$ cat config.mk
export PLATFORM = ihp-sg13g2
export DESIGN_NAME = key_access_ctrl_flat
export DESIGN_NICKNAME = d
export VERILOG_FILES = /design/src/rtl/key_access_if.sv /design/src/rtl/key_access_ctrl.sv /design/src/flat_wrapper.sv
export SDC_FILE = /design/constraint.sdc
export NUM_CORES = 1
export LEC_CHECK = 0
export BUFFER_PORTS_ARGS = -buffer_cell sg13g2_buf_2
export CAP_MARGIN = 20
export CORE_ASPECT_RATIO = 0.8
export CORE_MARGIN = 20
export CORE_UTILIZATION = 38
export DETAILED_ROUTE_END_ITERATION = 10
export PLACE_DENSITY_LB_ADDON = 0.1
export RECOVER_POWER = 100
export SLEW_MARGIN = 20
export SYNTH_ARGS = -nofsm -noshare
export SYNTH_HDL_FRONTEND = slang
export SYNTH_SLANG_ARGS = --single-unit
$ cat constraint.sdc
create_clock -name clk -period 2.03 [get_ports clk]
set_clock_uncertainty 0.05 [all_clocks]
set_input_delay 0.3045 -clock clk [delete_from_list [all_inputs] [get_ports clk]]
set_output_delay 0.3045 -clock clk [all_outputs]
set_load 0.01 [all_outputs]
$ cat src/rtl/key_access_if.sv
// Request/key handshake bundle between a requester and key_access_ctrl.
// The master side drives the request and the key returned by the key store.
// The slave side (the controller) drives readiness, strobes and status.
interface key_access_if;
  logic        req_valid;
  logic [31:0] req_pw;
  logic        req_ready;
  logic        access_granted;
  logic [31:0] key_in;
  logic        key_valid;
  logic [31:0] key_data;
  logic        req_fail;
  logic [1:0]  fail_cnt;
  logic        locked;

  modport master (
    output req_valid, req_pw, key_in,
    input  req_ready, access_granted, key_valid, key_data, req_fail, fail_cnt, locked
  );

  modport slave (
    input  req_valid, req_pw, key_in,
    output req_ready, access_granted, key_valid, key_data, req_fail, fail_cnt, locked
  );
endinterface

$ cat src/rtl/key_access_ctrl.sv
// Password-gated key access controller.
// A request is accepted in IDLE. The password is checked in the following cycle.
// On a match, the controller grants access for one cycle and then presents the key for one cycle.
// On a mismatch, it pulses req_fail and counts consecutive failures, saturating at 3.
// Optional lockout: define KEY_ACCESS_LOCKOUT_EN to enable the LOCKED state.
// When enabled, MAX_FAIL consecutive failures block requests for LOCK_CYCLES cycles.
module key_access_ctrl #(
  parameter logic [31:0] PASSWORD    = 32'hCAFEF00D,
  parameter int          MAX_FAIL    = 3,
  parameter int          LOCK_CYCLES = 16
) (
  input  logic          clk,
  input  logic          rst_n,
  key_access_if.slave   bus
);
  localparam logic [2:0] IDLE    = 3'd0;
  localparam logic [2:0] CHECK   = 3'd1;
  localparam logic [2:0] GRANT   = 3'd2;
  localparam logic [2:0] CAPTURE = 3'd3;
`ifdef KEY_ACCESS_LOCKOUT_EN
  localparam logic [2:0] LOCKED  = 3'd4;
`endif

  localparam logic [1:0] MAX_FAIL_CNT = 2'(MAX_FAIL);
  localparam logic [7:0] LOCK_LOAD    = 8'(LOCK_CYCLES - 1);

  logic [2:0]  state_reg, state_next;
  logic [1:0]  fail_cnt_reg, fail_cnt_next;
  logic [31:0] pw_reg;
  logic [31:0] key_data_reg;
  logic        ready_reg;
  logic        accept;
  logic        pw_match;
  logic [1:0]  fail_inc;

`ifdef KEY_ACCESS_LOCKOUT_EN
  logic [7:0]  lock_cnt_reg;
`endif

  // ready_reg is a registered copy of "next state is IDLE".
  // This holds req_ready low during reset and raises it one edge after release.
  assign accept   = bus.req_valid && ready_reg;
  assign pw_match = (pw_reg == PASSWORD);
  assign fail_inc = (fail_cnt_reg == 2'd3) ? 2'd3 : fail_cnt_reg + 2'd1;

  // Next-state and failure-count decisions
  always_comb begin
    state_next    = state_reg;
    fail_cnt_next = fail_cnt_reg;
    case (state_reg)
      IDLE: begin
        if (accept) state_next = CHECK;
      end
      CHECK: begin
        if (pw_match) begin
          state_next = GRANT;
        end else begin
          fail_cnt_next = fail_inc;
          state_next    = IDLE;
`ifdef KEY_ACCESS_LOCKOUT_EN
          if (fail_inc == MAX_FAIL_CNT) state_next = LOCKED;
`endif
        end
      end
      GRANT: begin
        state_next = CAPTURE;
      end
      CAPTURE: begin
        fail_cnt_next = 2'd0;
        state_next    = IDLE;
      end
`ifdef KEY_ACCESS_LOCKOUT_EN
      LOCKED: begin
        if (lock_cnt_reg == 8'd0) begin
          fail_cnt_next = 2'd0;
          state_next    = IDLE;
        end
      end
`endif
      default: begin
        state_next = IDLE;
      end
    endcase
  end

  // State, failure count and ready flag
  always_ff @(posedge clk or negedge rst_n) begin
    if (!rst_n) begin
      state_reg    <= IDLE;
      fail_cnt_reg <= 2'd0;
      ready_reg    <= 1'b0;
    end else begin
      state_reg    <= state_next;
      fail_cnt_reg <= fail_cnt_next;
      ready_reg    <= (state_next == IDLE);
    end
  end

  // Candidate password, captured on the accepting edge
  always_ff @(posedge clk or negedge rst_n) begin
    if (!rst_n) begin
      pw_reg <= 32'h0;
    end else if (accept) begin
      pw_reg <= bus.req_pw;
    end
  end

  // Key capture: loaded on the edge ending GRANT, zero in every other cycle
  always_ff @(posedge clk or negedge rst_n) begin
    if (!rst_n) begin
      key_data_reg <= 32'h0;
    end else begin
      key_data_reg <= (state_reg == GRANT) ? bus.key_in : 32'h0;
    end
  end

`ifdef KEY_ACCESS_LOCKOUT_EN
  // Lockout timer: loads LOCK_CYCLES-1 on entry, counts down to 0, then releases
  always_ff @(posedge clk or negedge rst_n) begin
    if (!rst_n) begin
      lock_cnt_reg <= 8'd0;
    end else if ((state_next == LOCKED) && (state_reg != LOCKED)) begin
      lock_cnt_reg <= LOCK_LOAD;
    end else if ((state_reg == LOCKED) && (lock_cnt_reg != 8'd0)) begin
      lock_cnt_reg <= lock_cnt_reg - 8'd1;
    end
  end

  assign bus.locked = (state_reg == LOCKED);
`else
  // Lockout parameters have no effect in this build
  logic unused_cfg;
  assign unused_cfg = ^{LOCK_LOAD, MAX_FAIL_CNT};
  assign bus.locked = 1'b0;
`endif

  assign bus.req_ready      = ready_reg;
  assign bus.access_granted = (state_reg == GRANT);
  assign bus.key_valid      = (state_reg == CAPTURE);
  assign bus.key_data       = key_data_reg;
  assign bus.req_fail       = (state_reg == CHECK) && !pw_match;
  assign bus.fail_cnt       = fail_cnt_reg;
endmodule
$ cat src/flat_wrapper.sv
// flat-port wrapper written by rule: the top's interface ports become plain ports
module key_access_ctrl_flat 
#(
  parameter logic [31:0] PASSWORD    = 32'hCAFEF00D,
  parameter int          MAX_FAIL    = 3,
  parameter int          LOCK_CYCLES = 16
)
  (clk, rst_n, bus_req_valid, bus_req_pw, bus_key_in, bus_req_ready, bus_access_granted, bus_key_valid, bus_key_data, bus_req_fail, bus_fail_cnt, bus_locked);
  key_access_if bus_i ();
  input  logic clk;
  input  logic rst_n;
  input wire logic [$bits(bus_i.req_valid)-1:0] bus_req_valid;
  input wire logic [$bits(bus_i.req_pw)-1:0] bus_req_pw;
  input wire logic [$bits(bus_i.key_in)-1:0] bus_key_in;
  output wire logic [$bits(bus_i.req_ready)-1:0] bus_req_ready;
  output wire logic [$bits(bus_i.access_granted)-1:0] bus_access_granted;
  output wire logic [$bits(bus_i.key_valid)-1:0] bus_key_valid;
  output wire logic [$bits(bus_i.key_data)-1:0] bus_key_data;
  output wire logic [$bits(bus_i.req_fail)-1:0] bus_req_fail;
  output wire logic [$bits(bus_i.fail_cnt)-1:0] bus_fail_cnt;
  output wire logic [$bits(bus_i.locked)-1:0] bus_locked;
  assign bus_i.req_valid = bus_req_valid;
  assign bus_i.req_pw = bus_req_pw;
  assign bus_i.key_in = bus_key_in;
  assign bus_req_ready = bus_i.req_ready;
  assign bus_access_granted = bus_i.access_granted;
  assign bus_key_valid = bus_i.key_valid;
  assign bus_key_data = bus_i.key_data;
  assign bus_req_fail = bus_i.req_fail;
  assign bus_fail_cnt = bus_i.fail_cnt;
  assign bus_locked = bus_i.locked;
  key_access_ctrl #(.PASSWORD(PASSWORD), .MAX_FAIL(MAX_FAIL), .LOCK_CYCLES(LOCK_CYCLES)) u_core (.clk(clk), .rst_n(rst_n), .bus(bus_i));
endmodule
==> results of run 1 <==
==> power groups by stage <==
stage	Clock, mW	Sequential, mW	Combinational [mW]
final	0.982	1.98	0.171
after floorplan	0	1.99	0.0914
after CTS	1.01	1.99	0.176
after global routing	1.06	1.99	0.188
after detailed placement	0	2.00	0.173
after global placement	0	2.00	0.175
==> cells in the mapped netlist, drive strengths merged <==
cell    instances  area (sq um)
and4            1         14.52
tielo           1         7.258
nor2b           1         9.072
nand3           1         9.072
inv             4         21.77
dfrbpq         69          3380
and2           33         299.4
nand2           2         14.52
nor4            3         65.32
buf             7         50.80
a21oi           3         27.22
or4             2         29.03
nand4           5         54.43
nor2            4         29.03
nor3            1         16.33
mux2           32         582.4
or2             1         9.072
==> area by class of cell <==
| class | instances | area (sq um) | area share |
|---|---|---|---|
| clock buffer | 17 | 391.9 | 0.06510 |
| inverter | 4 | 21.77 | 0.003617 |
| multi-input combinational | 89 | 1141 | 0.1896 |
| tie | 1 | 7.258 | 0.001206 |
| timing repair buffer | 124 | 1018 | 0.1691 |
| sequential | 69 | 3380 | 0.5615 |
| clock inverter | 11 | 59.88 | 0.009946 |
==> kinds of logic (layout without fill, tap and decap cells) <==
logic type / Yosys count / in the layout / synth area share
mux: 32 / 32 / 0.1261
simple gates: 54 / 54 / 0.1190
compound gates: 3 / 3 / 0.005892
other cells: 1 / 1 / 0.001571
flops: 69 / 69 / 0.7317
buf+inv: 11 / 156 / 0.01571
==> per-layer routing <==
metal | share of wire | up-vias | global-route usage | wire [um]
Metal1 | - | 912 | - | -
Metal2 | 0.52 | 744 | 0.1365 | 4905
Metal3 | 0.48 | 6 | 0.1036 | 4519
Metal4 | 0.0022 | 0 | 0 | 21
Metal5 | 0 | - | 0 | 0
==> worst max-delay path, stage by stage (launching register included) <==
cell and delay, ns:
dfrbpq_1 0.18, or4_1 0.21, nor4_1 0.15, nand4_1 0.31, nor2b_1 0.14, buf_1 0.09
==> cell usage in the layout (no fill, tap or decap), drive strengths merged <==
cell type,netlist,routed
a21oi,3,3
and2,33,33
and4,1,1
buf,7,141
dfrbpq,69,69
inv,4,15
mux2,32,32
nand2,2,2
nand3,1,1
nand4,5,5
nor2,4,4
nor2b,1,1
nor3,1,1
nor4,3,3
or2,1,1
or4,2,2
tielo,1,1
==> final timing paths <==
kind | depth (start not counted) | end | from | slack (ns)
setup / recovery | 5 | bus_req_fail | u_core.pw_reg[24]$_DFFE_PN0P_ | 0.27
hold / removal | 2 | u_core.bus.key_data[21]$_DFF_PN0_ | bus_key_in[21] | 0.07
setup reg to reg | 5 | u_core.bus.fail_cnt[0]$_DFFE_PN0P_ | u_core.pw_reg[24]$_DFFE_PN0P_ | 0.73
hold reg to reg | 2 | u_core.bus.fail_cnt[1]$_DFFE_PN0P_ | u_core.bus.fail_cnt[1]$_DFFE_PN0P_ | 0.26
max in group asynchronous | 3 | u_core.bus.key_data[1]$_DFF_PN0_ | rst_n | 1.16
min in group asynchronous | 1 | u_core.pw_reg[7]$_DFFE_PN0P_ | rst_n | 0.24
==> per-stage QoR <==
| step | util | setup WS (ns) |
|---|---|---|
| detailed placement | 0.4875 | 0.6410 |
| floorplan | - | 0.8509 |
| global route | 0.5184 | 0.1541 |
| global placement | 0.4875 | 0.6624 |
| CTS | 0.5264 | 0.2716 |
| finish | 0.5184 | 0.2729 |
==> results.md, run 1 <==
- WL final: 9.446 mm
- GRT Total Usage: 0.05921
- P_int: 2.663 mW
- Min Hold Slack: 0.07425 ns
- DRC: 0
- Fin nets: 373
- TritonCTS Buffers: 17
- Sequential area share after synthesis: 0.7317
- Iteration-0 DRC Markers: 28
- # H-tree levels: 4
- Crit end category: output pin
- Clk buf depth: 2
- Syn_area_per_cell: 27.17 sq um
- Final worst-path cycle share: 0.8656
- Die width: 163.3 um
- Max-slew violations: 0
- Clk sink count: 69
- IO Pins: 106
- Largest net degree at the start of global routing: 17
- DR vias/cell: 5.276
- Max Cap Viol: 0
- P_leak: 382.9 nW
- Sw frac: 0.1511
- Mapped Area: 4619 sq um
- I/O Buffers: 104
- Core area: 11610 sq um
- Peak supply drop: 7.212 mV
- Filler instances: 668
- Placed instance count: 287
- Non-Filler Instances: 315
- Fin. Hold Viols: 0
- Pwr Total: 3.138 mW
- Clock Tree Root: buf_4
- Routability congestion estimate: 0.5421
- Area delta synth->final: 30.32%
- DP Area: 5661 sq um
- Post-CTS Setup Bufs: 0
- CTS Hold Buffers Added: 0
- Setup TNS: 0 ns
- Flop and latch count out of synthesis: 69
- Max-fanout violation count: 1
- Rows: 25
- Minimum clock period: 1.757 ns
- Post-DRT Antenna Nets: 0
- Starting Density: 0.3978
- Final HPWL DP: 7.508 mm
- Max Fanout on Critical Path: 5
- Grt total ovfl: 0
- Pwr dens: 521.2 nW/um^2
- Post-CTS Resized: 0
- Clock Latency Late Sink: 0.32 ns
- Die ar.: 22630 sq um
- Setup Crit Path Kind: reg -> out
- CTS tree: done
- RSZ-0062 raised after global routing: no
- Cells after Synth: 170
- Share of layout cells above drive strength 1: 0.2698
- Final Cell Area: 6020 sq um
- Netlist cell types: 18
- Die height: 138.6 um
- P_sw: 474.1 uW
- Tap cells: 0
- Comb pwr share: 0.055
- Syn_nets: 237
- Worst path required time: 1.68 ns
- Outcome: finished with violations
- First-pass GRT wire length: 14.16 mm
- Failing checks: fanout limit
- Worst Hold Class: in -> reg
- CP startpoint kind: flip-flop
- Final setup fails: 0
- Worst Path Arrival: 1.40 ns
- First-pass DRT Iterations: 4
- Diodes inserted: 0
- Slew @ Worst Pin: 0.2829 ns
- Synthesis warning total: 1
- Clk network pwr share: 0.313
- Seq pwr share: 0.633
- Vias: 1662
- Initial antenna violation count: 0
- Number of global-route vias before repair: 1940
- Clock-pin transition on the worst setup and hold timing paths: 0.03 ns
- Routed wire per std cell: 29.99 um
- Relative slew slack: 0.8872
- Highest Clock Rate: 0.5691 GHz
Power figures use the tool's default switching activity.
==> inputs of run 2 (changes only) <==
CTS_BUF_LIST = sg13g2_buf_8   (was unset)
clock period = 1.83 ns   (was 2.03 ns; I/O delays follow)
==> run 2 against run 1 <==
Effect of this change: first-iteration DRC count grew 71%; largest power group unchanged; design area grew 0.63%; total power grew 11%; largest cell class unchanged; the flow still finishes with violations (fanout limit); sequential power grew 11%; highest routed layer unchanged; worst hold slack gained 0.073 ns.
==> results.md, run 2 (synthesis gave the netlist of run 1 again) <==
- Outcome: finished with violations
- Failing checks: fanout limit
- DRC: 0
- Number of global-route vias before repair: 1928
- Clock Latency Late Sink: 0.22 ns
- Pwr Total: 3.493 mW
- Register Area: 3380 sq um
- Area delta synth->final: 31.15%
- DP Area: 5686 sq um
- Multi-input logic area: 1141 sq um
- Setup TNS: 0 ns
- P_int: 2.975 mW
- Worst Path Arrival: 1.30 ns
- Die height: 138.6 um
- Largest net degree at the start of global routing: 17
- I/O Buffers: 104
- Max Cap Viol: 0
- Final Util: 0.5217
- Clock-pin transition on the worst setup and hold timing paths: 0.03 ns
- Filler instances: 657
- Iteration-0 DRC Markers: 48
- Max-slew violations: 0
- Tap cells: 0
- Commonest non-fill, non-tap cells in the layout: dfrbpq_1 (69), buf_2 (65), buf_1 (63), and2_1 (33), mux2_1 (31)
- DR vias/cell: 5.176
- Metal3 WL: 4.348 mm
- Relative slew slack: 0.8730
- Clk network pwr share: 0.315
- Worst Hold Class: in -> reg
- Placed instance count: 291
- Post-CTS Setup Bufs: 0
- Worst path required time: 1.51 ns
- First-pass DRT Iterations: 4
- Routed wire per std cell: 28.76 um
- Worst Setup SP: u_core.pw_reg[12]$_DFFE_PN0P_
- Most common cell after layout, fill and taps aside: dfrbpq_1
- CP startpoint kind: flip-flop
- Slew @ Worst Pin: 0.3184 ns
- RSZ-0062 raised after global routing: no
- Final worst-path cycle share: 0.8851
- WL final: 9.175 mm
- # H-tree levels: 4
- Final setup fails: 0
- Rows: 25
- P_sw: 517.9 uW
- Min setup slack post-route: 0.2103 ns
- Final HPWL DP: 7.496 mm
- Worst r2r src: u_core.pw_reg[12]$_DFFE_PN0P_
- P_leak: 382.6 nW
- Peak supply drop: 8.100 mV
- IO Pins: 106
- Fin. Hold Viols: 0
- TritonCTS Buffers: 17
- Clk sink count: 69
- Share of layout cells above drive strength 1: 0.2665
- Worst slack at placement: 0.4613 ns
- Minimum clock period: 1.620 ns
- CTS Hold Buffers Added: 0
- Seq pwr share: 0.631
- Post-DRT Antenna Nets: 0
- Diodes inserted: 0
- Pwr dens: 576.6 nW/um^2
- Setup Crit Path Kind: reg -> out
- Comb pwr share: 0.054
- Non-Filler Instances: 319
- Sw frac: 0.1483
- Vias: 1651
- Metal4 wire length: 3 um
- Clk buf depth: 2
- Min Hold Slack: 0.1477 ns
- GRT Total Usage: 0.05763
- Starting Density: 0.3978
- Die ar.: 22630 sq um
- Core area: 11610 sq um
- Final Cell Area: 6058 sq um
- Flop-to-flop setup slack: 0.54 ns
- Fin nets: 377
- Metal2 WL: 4.822 mm
- Initial antenna violation count: 0
- Routability congestion estimate: 0.5551
- Hold_sp: bus_key_in[2]
- Post-CTS Resized: 0
- Die width: 163.3 um
- First-pass GRT wire length: 13.63 mm
- Max-fanout violation count: 1
- CTS tree: done
- Crit end category: output pin
- Max Fanout on Critical Path: 5
- Grt total ovfl: 0
- Highest Clock Rate: 0.6174 GHz
- Clock Tree Root: buf_8
run 2: critical path: stages (launching register included):
cell,delay (ns)
dfrbpq_1,0.19
nand4_1,0.16
nor4_1,0.19
nand4_1,0.30
nor2b_1,0.14
buf_1,0.09
run 2: layout make-up:
cell class	count	area share
clock buffer	17	0.06619
clock inverter	11	0.009883
inverter	4	0.003594
multi-input combinational	89	0.1884
sequential	69	0.5580
tie	1	0.001198
timing repair buffer	128	0.1728
run 2: power groups by stage:
| stage | registers (mW) | logic [mW] | clock network [mW] |
|---|---|---|---|
| global route | 2.21 | 0.208 | 1.19 |
| global placement | 2.22 | 0.194 | 0 |
| finish | 2.20 | 0.189 | 1.10 |
| CTS | 2.20 | 0.196 | 1.13 |
| detailed placement | 2.22 | 0.193 | 0 |
| floorplan | 2.21 | 0.101 | 0 |
run 2: per-layer routing:
layer	vias to the layer above	track usage	part of all wire
Metal4	0	0	0.00033
Metal2	727	0.1341	0.53
Metal5	-	0	0
Metal1	922	-	-
Metal3	2	0.09983	0.47
run 2: path summary, 6_finish.rpt:
| path | end | cells after the start |
|---|---|---|
| setup reg to reg | u_core.bus.fail_cnt[0]$_DFFE_PN0P_ | 5 |
| min in group asynchronous | u_core.pw_reg[1]$_DFFE_PN0P_ | 1 |
| hold reg to reg | u_core.bus.fail_cnt[0]$_DFFE_PN0P_ | 2 |
| setup / recovery | bus_req_fail | 5 |
| max in group asynchronous | u_core.pw_reg[3]$_DFFE_PN0P_ | 3 |
| hold / removal | u_core.bus.key_data[2]$_DFF_PN0_ | 2 |
